### src/rtl/pc_pkg.sv
// Shared types and default constants for the fetch-stage program-counter unit.
package pc_pkg;

  typedef enum logic [1:0] {
    BOOT,
    RUN,
    PEND
  } pc_state_e;

  typedef enum logic [2:0] {
    SEL_EXC,
    SEL_ERET,
    SEL_JMP,
    SEL_BR,
    SEL_SEQ
  } pc_sel_e;

  localparam logic [31:0] PC_DEFAULT_RESET_VECTOR = 32'h0000_0000;
  localparam logic [31:0] PC_DEFAULT_EXC_VECTOR   = 32'h8000_0180;
  localparam int unsigned PC_DEFAULT_STEP         = 4;

endpackage

### src/rtl/pc_next_sel.sv
// Prioritised next-PC selection with alignment masking of every redirect target.
module pc_next_sel
  import pc_pkg::*;
#(
  parameter int unsigned     WIDTH      = 32,
  parameter int unsigned     STEP       = PC_DEFAULT_STEP,
  parameter logic [WIDTH-1:0] EXC_VECTOR = WIDTH'(PC_DEFAULT_EXC_VECTOR)
) (
  input  logic [WIDTH-1:0] pc,
  input  logic [WIDTH-1:0] epc,
  input  logic             exc,
  input  logic             eret,
  input  logic             jmp,
  input  logic [WIDTH-1:0] jmp_target,
  input  logic             br_taken,
  input  logic [WIDTH-1:0] br_target,
  output pc_sel_e          sel,
  output logic             any_req,
  output logic [WIDTH-1:0] exc_target,
  output logic [WIDTH-1:0] next_pc
);

  // Clears the low log2(STEP) bits so redirects always land on a fetch boundary.
  localparam logic [WIDTH-1:0] ALIGN_MASK = ~(WIDTH'(STEP - 1));

  always_comb begin
    sel        = SEL_SEQ;
    any_req    = exc | eret | jmp | br_taken;
    exc_target = EXC_VECTOR & ALIGN_MASK;
    next_pc    = pc + WIDTH'(STEP);

    if (exc) begin
      sel = SEL_EXC;
    end else if (eret) begin
      sel = SEL_ERET;
    end else if (jmp) begin
      sel = SEL_JMP;
    end else if (br_taken) begin
      sel = SEL_BR;
    end

    unique case (sel)
      SEL_EXC:  next_pc = exc_target;
      SEL_ERET: next_pc = epc & ALIGN_MASK;
      SEL_JMP:  next_pc = jmp_target & ALIGN_MASK;
      SEL_BR:   next_pc = br_target & ALIGN_MASK;
      default:  next_pc = pc + WIDTH'(STEP);
    endcase
  end

endmodule

### src/rtl/pc_unit.sv
// Fetch-stage program counter: sequential advance, prioritised redirects, redirects
// buffered across stalls, and exception PC capture.
module pc_unit
  import pc_pkg::*;
#(
  parameter int unsigned      WIDTH        = 32,
  parameter logic [WIDTH-1:0] RESET_VECTOR = WIDTH'(PC_DEFAULT_RESET_VECTOR),
  parameter logic [WIDTH-1:0] EXC_VECTOR   = WIDTH'(PC_DEFAULT_EXC_VECTOR),
  parameter int unsigned      STEP         = PC_DEFAULT_STEP
) (
  input  logic             clk,
  input  logic             Reset,
  input  logic             stall,
  input  logic             br_taken,
  input  logic [WIDTH-1:0] br_target,
  input  logic             jmp,
  input  logic [WIDTH-1:0] jmp_target,
  input  logic             exc,
  input  logic             eret,
  output logic [WIDTH-1:0] pc,
  output logic             pc_valid,
  output logic [WIDTH-1:0] epc,
  output logic             redirect_pending
);

  pc_state_e        state_q, state_d;
  logic [WIDTH-1:0] pc_q, pc_d;
  logic [WIDTH-1:0] epc_q, epc_d;
  logic [WIDTH-1:0] pend_q, pend_d;
  logic             valid_q, pending_q;

  pc_sel_e          sel;
  logic             any_req;
  logic [WIDTH-1:0] exc_target;
  logic [WIDTH-1:0] next_pc;

  pc_next_sel #(
    .WIDTH      (WIDTH),
    .STEP       (STEP),
    .EXC_VECTOR (EXC_VECTOR)
  ) u_next_sel (
    .pc         (pc_q),
    .epc        (epc_q),
    .exc        (exc),
    .eret       (eret),
    .jmp        (jmp),
    .jmp_target (jmp_target),
    .br_taken   (br_taken),
    .br_target  (br_target),
    .sel        (sel),
    .any_req    (any_req),
    .exc_target (exc_target),
    .next_pc    (next_pc)
  );

  always_comb begin
    state_d = state_q;
    pc_d    = pc_q;
    epc_d   = epc_q;
    pend_d  = pend_q;

    unique case (state_q)
      BOOT: begin
        state_d = RUN;
      end
      RUN: begin
        if (exc) begin
          epc_d = pc_q;
        end
        if (!stall) begin
          pc_d = next_pc;
        end else if (any_req) begin
          pend_d  = next_pc;
          state_d = PEND;
        end
      end
      PEND: begin
        if (exc) begin
          epc_d = pc_q;
        end
        if (stall) begin
          // Only an exception may replace a buffered redirect.
          if (exc) begin
            pend_d = exc_target;
          end
        end else begin
          pc_d    = exc ? exc_target : pend_q;
          pend_d  = '0;
          state_d = RUN;
        end
      end
      default: begin
        state_d = BOOT;
      end
    endcase
  end

  always_ff @(posedge clk or posedge Reset) begin
    if (Reset) begin
      state_q   <= BOOT;
      pc_q      <= RESET_VECTOR;
      epc_q     <= '0;
      pend_q    <= '0;
      valid_q   <= 1'b0;
      pending_q <= 1'b0;
    end else begin
      state_q   <= state_d;
      pc_q      <= pc_d;
      epc_q     <= epc_d;
      pend_q    <= pend_d;
      valid_q   <= (state_d != BOOT);
      pending_q <= (state_d == PEND);
    end
  end

  assign pc               = pc_q;
  assign pc_valid         = valid_q;
  assign epc              = epc_q;
  assign redirect_pending = pending_q;

endmodule
### config.mk
export PLATFORM = asap7
export DESIGN_NAME = pc_unit
export DESIGN_NICKNAME = d
export VERILOG_FILES = /design/src/rtl/pc_pkg.sv /design/src/rtl/pc_next_sel.sv /design/src/rtl/pc_unit.sv
export SDC_FILE = /design/constraint.sdc
export NUM_CORES = 1
export LEC_CHECK = 0
export BUFFER_PORTS_ARGS = -buffer_cell BUFx4_ASAP7_75t_R
export CAP_MARGIN = 15
export CORE_ASPECT_RATIO = 2
export CORE_MARGIN = 1
export CORE_UTILIZATION = 50
export CORNER = TC
export CTS_CLUSTER_SIZE = 16
export DETAILED_ROUTE_END_ITERATION = 6
export GPL_ROUTABILITY_DRIVEN = 0
export PLACE_DENSITY = 0.74
export SYNTH_ARGS = -nofsm -noshare
export SYNTH_HDL_FRONTEND = slang
export SYNTH_SLANG_ARGS = --single-unit
### constraint.sdc
# times in ps, capacitances in fF
create_clock -name clk -period 670 [get_ports clk]
set_clock_uncertainty 5 [all_clocks]
set_input_delay 67 -clock clk [delete_from_list [all_inputs] [get_ports clk]]
set_output_delay 67 -clock clk [all_outputs]
set_load 3 [all_outputs]
==> results.yml, run 1 <==
placed_design:
  dp_hpwl_um: 1657
  io_buffers: 132
synthesis:
  yosys.cell_types.count: 37
  synth-simple-area-share: 0.1677
  async_flop_share: 1.000
  synth_compound_area_frac: 0.2983
  yosysWarningCount: 1
  ys_seq_area_frac: 0.4166
  yosysTopAreaCell: "DFFASRHQNx1"
  synth_comb_area_leader: "compound AO/OA/AOI/OAI gates"
  synthXorXnorAreaFrac: 0.02363
  ys_ff_latch: 99
  yosys.area.top_type_share: 0.4166
  syn-cell-area_um2: 90.09
  yosys.area_share.adder: 0
  avgSynthCellArea_um2: 0.1384
  ys.flop_type: "DFFASRHQNx1"
  synth.area.top_cells: "DFFASRHQNx1, OA21x2, NAND2x1"
  synthCells: 651
detailed_routing:
  wl_per_cell_um: 2.383
  antenna_left: 0
  wl_um: 2359
  drt_iter0_drc: 226
  remaining_drc_errors: 0
  wl_m2_um: 777
  vias: 7238
  dr_wl_m4_um: 264
  drt_pass1_iterations: 4
  dr_wl_m3_um: 1247
  vias_per_cell: 7.311
clock_network:
  clock-sinks: 99
  cts-root-buf: "BUFx4"
  ctsResizeCount: 0
  postCtsSetupBuffers: 0
  h-tree-depth: 3
  cts_tree: "built"
  cts-hold-fix-buffers: 0
  clock_path_buffers: 2
  cts_buffers: 9
  path_clk_slew_ps: 32
  clk_latency_ps: 68
worst_setup_path:
  required_ps: 724
  critical_path_class: "flop to flop"
  critPathCaptureType: "flop"
  path_cells: "INVx1 -> NAND2x1 -> NAND2x1 -> OA21x2 -> OAI22x1"
  cp_slowest_cell: "NAND2x1"
  r2r-start: "redirect_pending"
  r2r_cells: 5
  crit_path_start_kind: "flop"
  critPathMaxFanout: 24
  cp.arrival_ps: 518
  slowest_delay_ps: 116
  critical_path.startpoint: "redirect_pending"
  cp_common_cell: "NAND2x1"
sta:
  fmax_mhz: 2153
  relSlewSlack: 0.1333
  timing.final.crit_share: 0.6934
  slew_viol_final: 0
  setup_viol: 0
  fin_crit_ps: 464.5
  rsz0062_at_grt: "no"
  hold_viol_final: 0
  worstMarginPinSlew_ps: 277.4
  holdWs_ps: 12.76
  fin_setup_tns_ps: 0
power:
  power.density_nw_per_um2: 7456
  leakage_uw: 0.07488
  worst_ir_drop_vdd_uv: 1995
global_route:
  grt_pass1_wl_um: 3576
  grt_pass1_vias: 6609
  grt_max_degree: 71
  grt_usage: 0.1183
  overflow: 0
die:
  core_area_um2: 178.6
  initial_core_util: 0.5044
  die_h_um: 20.98
  ios: 137
  rows: 70
  die_w_um: 11.49
  dieArea_um2: 241.1
layout:
  area_growth_pct: 22.03
  layout-drive-gt1-share: 0.3353
  mostFrequentLayoutCells: "BUFx4, DFFASRHQNx1, TIEHIx1"
  final_common_cell: "BUFx4"
  n_antenna_cell: 0
  nets: 916
min_path:
  min_from: "stall"
  whs_path_depth: 2
  hp-class: "input port to flop"
status:
  status: "completed"
flow_run:
  timing.max_cap.violations: 0
## kinds of logic (layout without fill, tap and decap cells)
logic type	after synthesis	in the layout
compound gates	230	230
xor+xnor	13	13
buf+inv	145	246
flops	99	99
other cells	1	99
simple gates	163	163
## per-layer routing
layer / up-vias / GRT usage / part of all wire
M7: - / 0 / 0
M2: 4013 / 0.2571 / 0.33
M1: 2543 / - / -
M5: 0 / 0.03173 / 0.029
M3: 605 / 0.2594 / 0.53
M4: 77 / 0.02612 / 0.11
M6: 0 / 0 / 0
## worst max-delay path: cells and delay by family (launching register included)
family	cells	cell delay (ps)
simple gates	2	204
compound gates	2	105
flops	1	79
buf+inv	1	46
## report_power, final
| group | internal, uW | leakage [uW] | switching, uW |
|---|---|---|---|
| sequential | 252 | 0.0172 | 68.5 |
| clock | 45.0 | 0.00236 | 62.5 |
| combinational | 198 | 0.0553 | 194 |
| total | 495 | 0.0749 | 325 |
## state kept, by name (all words and copies together), names as in the netlist
register          cells
epc                  32
pc                   32
pc_valid              1
pend_q               32
redirect_pending      1
state_q               1
## worst paths after layout
path,end,slack [ps]
max in group asynchronous,epc[0],451
worst max register to register,pend_q[21],205
min in group asynchronous,epc[19],32
worst min register to register,pend_q[26],51
worst max-delay path,pend_q[21],205
worst min-delay path,state_q[0],13
## cell usage after synthesis (10+ instances only)
cell type     n
AOI22x1      10
OR2x2        10
INVx1        92
OR3x1        26
DFFASRHQNx1  99
NAND2x1      58
OA211x2      11
AND2x2       25
AO21x1       44
AO22x1       13
AOI21x1      17
OAI21x1      14
OR4x1        12
AO32x1       13
XNOR2x2      10
OAI22x1      22
BUFx2        37
OA21x2       58
AO221x1      14
## cell type report
type | instances | area [um^2]
Clock buffer | 12 | 1.502
Clock inverter | 4 | 0.3645
Fill cell | 1068 | 68.67
Inverter | 93 | 4.112
Multi-Input combinational cell | 406 | 44.10
Sequential cell | 99 | 37.53
Tap cell | 140 | 4.082
Tie cell | 99 | 4.330
Timing Repair Buffer | 137 | 13.91
## stage by stage
step | area, um^2 | total power (uW) | utilization | instances | setup WS [ps]
final | 109.9 | 819.6 | 0.6155 | 990 | 205.5
after global routing | 109.9 | 846.1 | 0.6155 | 990 | 195.5
after CTS | 109.9 | 820.5 | 0.6155 | 990 | 216.0
after detailed placement | 108.1 | 716.7 | 0.6051 | 974 | 221.8
after global placement | 108.1 | 712.6 | 0.6051 | 974 | 226.1
after floorplan | 94.38 | 601.6 | - | 749 | 335.5
No activity file was read; power rests on OpenSTA's default activity.
==> inputs of run 2 (changes only) <==
Settings changed: PLACE_DENSITY 0.74 to 0.77.
Clock period 670 ps to 380 ps, I/O delays scaled along.
==> results.yml, run 2 (synthesized netlist as in run 1, its figures left out) <==
placed_design:
  pre_cts_slack_ps: 28.02
  io_buffers: 132
  dp_hpwl_um: 1765
  place_area_um2: 111.2
clock_network:
  clock-sinks: 99
  h-tree-depth: 3
  cts_buffers: 9
  clock_path_buffers: 2
  postCtsSetupBuffers: 0
  cts_tree: "built"
  ctsResizeCount: 0
  path_clk_slew_ps: 28
  clk_latency_ps: 67
  cts-root-buf: "BUFx4"
worst_setup_path:
  crit_path_start_kind: "flop"
  cp.arrival_ps: 414
  critPathMaxFanout: 10
  r2r-start: "pc[9]"
  critPathCaptureType: "flop"
  required_ps: 438
  rrSetupSlack_ps: 24
  critical_path.startpoint: "pc[9]"
  critical_path_class: "flop to flop"
layout:
  layout-drive-gt1-share: 0.3616
  nets: 952
  finish.utilization: 0.6328
  final_common_cell: "BUFx4"
  area_growth_pct: 25.46
  n_antenna_cell: 0
  nFillCells: 1028
  final_area_um2: 113.0
  mostFrequentLayoutCells: "BUFx4, DFFASRHQNx1, TIEHIx1"
sta:
  holdWs_ps: 2.360
  slew_viol_final: 0
  worstMarginPinSlew_ps: 143.0
  relSlewSlack: 0.5531
  hold_viol_final: 0
  fin_setup_tns_ps: 0
  fmax_mhz: 2809
  fin_crit_ps: 355.9
  rsz0062_at_grt: "no"
  setup_viol: 0
  timing.final.crit_share: 0.9367
  layout_setup_ws_ps: 24.05
die:
  die_w_um: 11.49
  core_area_um2: 178.6
  initial_core_util: 0.5044
  dieArea_um2: 241.1
  die_h_um: 20.98
  rows: 70
  ios: 137
status:
  status: "completed"
power:
  worst_ir_drop_vdd_uv: 4681
  power.density_nw_per_um2: 13010
  leakage_uw: 0.07930
global_route:
  grt_usage: 0.1205
  grt_max_degree: 74
  grt_pass1_wl_um: 3640
  grt_pass1_vias: 6898
  overflow: 0
detailed_routing:
  dr_wl_m3_um: 1285
  vias_per_cell: 7.087
  antenna_left: 0
  wl_per_cell_um: 2.332
  drt_iter0_drc: 199
  wl_um: 2390
  wl_m2_um: 723
  remaining_drc_errors: 0
  dr_wl_m4_um: 307
  vias: 7264
  drt_pass1_iterations: 4
min_path:
  hp-class: "input port to async pin"
flow_run:
  timing.max_cap.violations: 0
[run 2: changes by cell type in the layout (fill, tap and decap cells not counted)]
cell	change
BUFx10	+1
BUFx2	+6
BUFx3	+30
BUFx6f	+2
BUFx8	-1
INVx4	-1
INVx5	-2
[run 2: worst max-delay path: stages (launching register included)]
cell	delay [ps]
DFFASRHQNx1	84
OR4x1	56
OR3x1	67
OR3x2	56
XNOR2x1	23
OA211x2	31
OA22x2	26
[run 2: stage by stage]
stage                     instances  power (uW)
after floorplan                 749        1061
after global placement         1007        1296
after detailed placement       1007        1304
after CTS                      1024        1473
after global routing           1025        1516
final                          1025        1470
[run 2: timing repair]
action | CTS | global route
hold endpoints to repair | 27 | 1
endpoints found under the setup margin | 0 | 0
hold buffers | 2 | 1
[run 2: cell type report]
class / instances / area, um^2 / share of cell area
multi-input cells: 406 / 44.10 / 0.3902
repair buffers: 173 / 17.25 / 0.1526
tie cells: 99 / 4.330 / 0.03831
clock inverters: 1 / 0.07290 / 0.0006450
well taps: 140 / 4.082 / 0.03612
flip-flops and latches: 99 / 37.53 / 0.3320
clock buffers: 14 / 1.545 / 0.01367
inverters: 93 / 4.112 / 0.03638
[run 2: path summary, 6_finish.rpt]
path	end	cells past startpoint
max	pc[24]	6
min	epc[26]	3
max reg2reg	pc[24]	6
min reg2reg	pend_q[14]	1
max in group asynchronous	pend_q[1]	4
min in group clk	pc[3]	4
[run 2: power by group]
| part | internal (uW) | switching (uW) | total [uW] |
|---|---|---|---|
| Sequential | 444 | 83.0 | 527 |
| Clock | 73.6 | 100 | 174 |
| Combinational | 380 | 389 | 769 |
[run 2: routing by layer]
layer,global-route usage,share of wire,vias up
M7,0,0,-
M6,0,0.0013,0
M1,-,-,2615
M4,0.03861,0.13,70
M5,0.03122,0.029,2
M2,0.2403,0.30,4015
M3,0.2735,0.54,562
==> inputs of run 3 (changes only) <==
Settings changed: CELL_PAD_IN_SITES_DETAIL_PLACEMENT set to 1, CELL_PAD_IN_SITES_GLOBAL_PLACEMENT set to 1, CORE_UTILIZATION 50 to 40, PLACE_DENSITY 0.77 to not set, PLACE_DENSITY_LB_ADDON set to 0.1.
==> results.yml, run 3 (synthesized netlist as in run 1, its figures left out) <==
status:
  status: "completed"
power:
  comb_power_share: 0.529
  power.switching_uw: 596.0
  clockPowerShare: 0.115
  swShare: 0.4022
  pwr-share-seq: 0.356
  leakage_uw: 0.07993
  power.density_nw_per_um2: 13010
  worst_ir_drop_vdd_uv: 3774
  intPower_uw: 885.6
detailed_routing:
  vias: 7526
  dr_wl_m4_um: 237
  drt_pass1_iterations: 4
  drt_iter0_drc: 186
  wl_um: 2783
  wl_m2_um: 918
  vias_per_cell: 7.195
  dr_wl_m3_um: 1546
  wl_per_cell_um: 2.661
  remaining_drc_errors: 0
  antenna_left: 0
global_route:
  grt_pass1_vias: 7209
  grtUsagem3: 0.2675
  grt_use_m2: 0.2291
  overflow: 0
  gr-usage-m4: 0.03056
  busiest_layer: "M3"
  grt_usage: 0.1155
  grt_pass1_wl_um: 4164
  grt_max_degree: 60
clock_network:
  cts-hold-fix-buffers: 3
  path_clk_slew_ps: 33
  clock_path_buffers: 2
  h-tree-depth: 3
  cts_buffers: 9
  clock-sinks: 99
  postCtsSetupBuffers: 0
  ctsResizeCount: 0
  cts_tree: "built"
  clk_latency_ps: 71
  cts-root-buf: "BUFx4"
layout:
  layout-drive-gt1-share: 0.3652
  area_growth_pct: 26.40
  nets: 957
  mostFrequentLayoutCells: "BUFx4, DFFASRHQNx1, TIEHIx1"
  n_antenna_cell: 0
  final_common_cell: "BUFx4"
  fin_cells: 1046
worst_setup_path:
  critical_path.startpoint: "state_q[0]"
  critPathCaptureType: "flop"
  crit_end: "pend_q[13]"
  crit_path_start_kind: "flop"
  r2r-start: "state_q[0]"
  critPathMaxFanout: 16
  r2r_cells: 4
  cp.arrival_ps: 403
  r2r_end: "pend_q[13]"
  critical_path_class: "flop to flop"
  required_ps: 424
  rrSetupSlack_ps: 21
die:
  ios: 137
  core_area_um2: 222.9
  die_w_um: 12.61
  dieArea_um2: 292.9
  initial_core_util: 0.4042
  rows: 78
  die_h_um: 23.22
sta:
  rsz0062_at_grt: "no"
  fmax_mhz: 2785
  fin_setup_tns_ps: 0
  timing.final.crit_share: 0.9449
  worstMarginPinSlew_ps: 148.1
  slew_viol_final: 0
  relSlewSlack: 0.5371
  setup_viol: 0
  fin_crit_ps: 359.1
  hold_viol_final: 0
placed_design:
  io_buffers: 132
  dp_hpwl_um: 2093
  dp.cells: 1028
flow_run:
  timing.max_cap.violations: 0
min_path:
  hp-class: "input port to flop"
run 3: power by group through the flow:
stage | clock network [uW] | registers, uW | logic (uW)
floorplan | 0 | 527 | 533
global placement | 0 | 535 | 776
detailed placement | 0 | 537 | 784
CTS | 172 | 528 | 788
global route | 181 | 533 | 818
finish | 171 | 527 | 784
run 3: layout make-up:
cell class,instances,area (um^2)
clock buffers,10,1.094
clock inverters,5,0.4666
fillers,1567,109.0
inverters,93,4.112
multi-input cells,406,44.10
flip-flops and latches,99,37.53
well taps,156,4.549
tie cells,99,4.330
repair buffers,178,17.69
run 3: layer usage:
| metal | vias up | share of wire |
|---|---|---|
| M1 | 2626 | - |
| M2 | 4348 | 0.33 |
| M3 | 471 | 0.56 |
| M4 | 79 | 0.085 |
| M5 | 2 | 0.029 |
| M6 | 0 | 0 |
| M7 | - | 0 |
run 3: how the worst min path moves through the flow:
stage                       from    endpoint  slack (ps)  cells past startpoint
global route        br_target[3]   pend_q[3]           4                      4
detailed placement    pend_q[20]  pend_q[20]          52                      1
finish              br_target[3]   pend_q[3]           9                      4
CTS                 br_target[3]   pend_q[3]           5                      4
global placement       pend_q[4]   pend_q[4]          51                      1
floorplan             pend_q[14]  pend_q[14]          49                      1
run 3: worst max-delay path: stages (launching register included):
cell         delay, ps
DFFASRHQNx1         90
INVx1               44
OR3x1               80
OA21x2              81
OAI22x1             28
run 3: stage by stage:
step / hold slack [ps] / utilization / total power [uW] / cell area, um^2 / setup WS, ps
after CTS: 5.368 / 0.5109 / 1487 / 113.9 / 22.94
after global placement: 51.11 / 0.5029 / 1311 / 112.1 / 27.00
after detailed placement: 52.05 / 0.5029 / 1321 / 112.1 / 24.46
after floorplan: 49.20 / - / 1061 / 94.38 / 52.88
after global routing: 3.732 / 0.5109 / 1533 / 113.9 / 16.05
final: 8.525 / 0.5109 / 1482 / 113.9 / 20.94
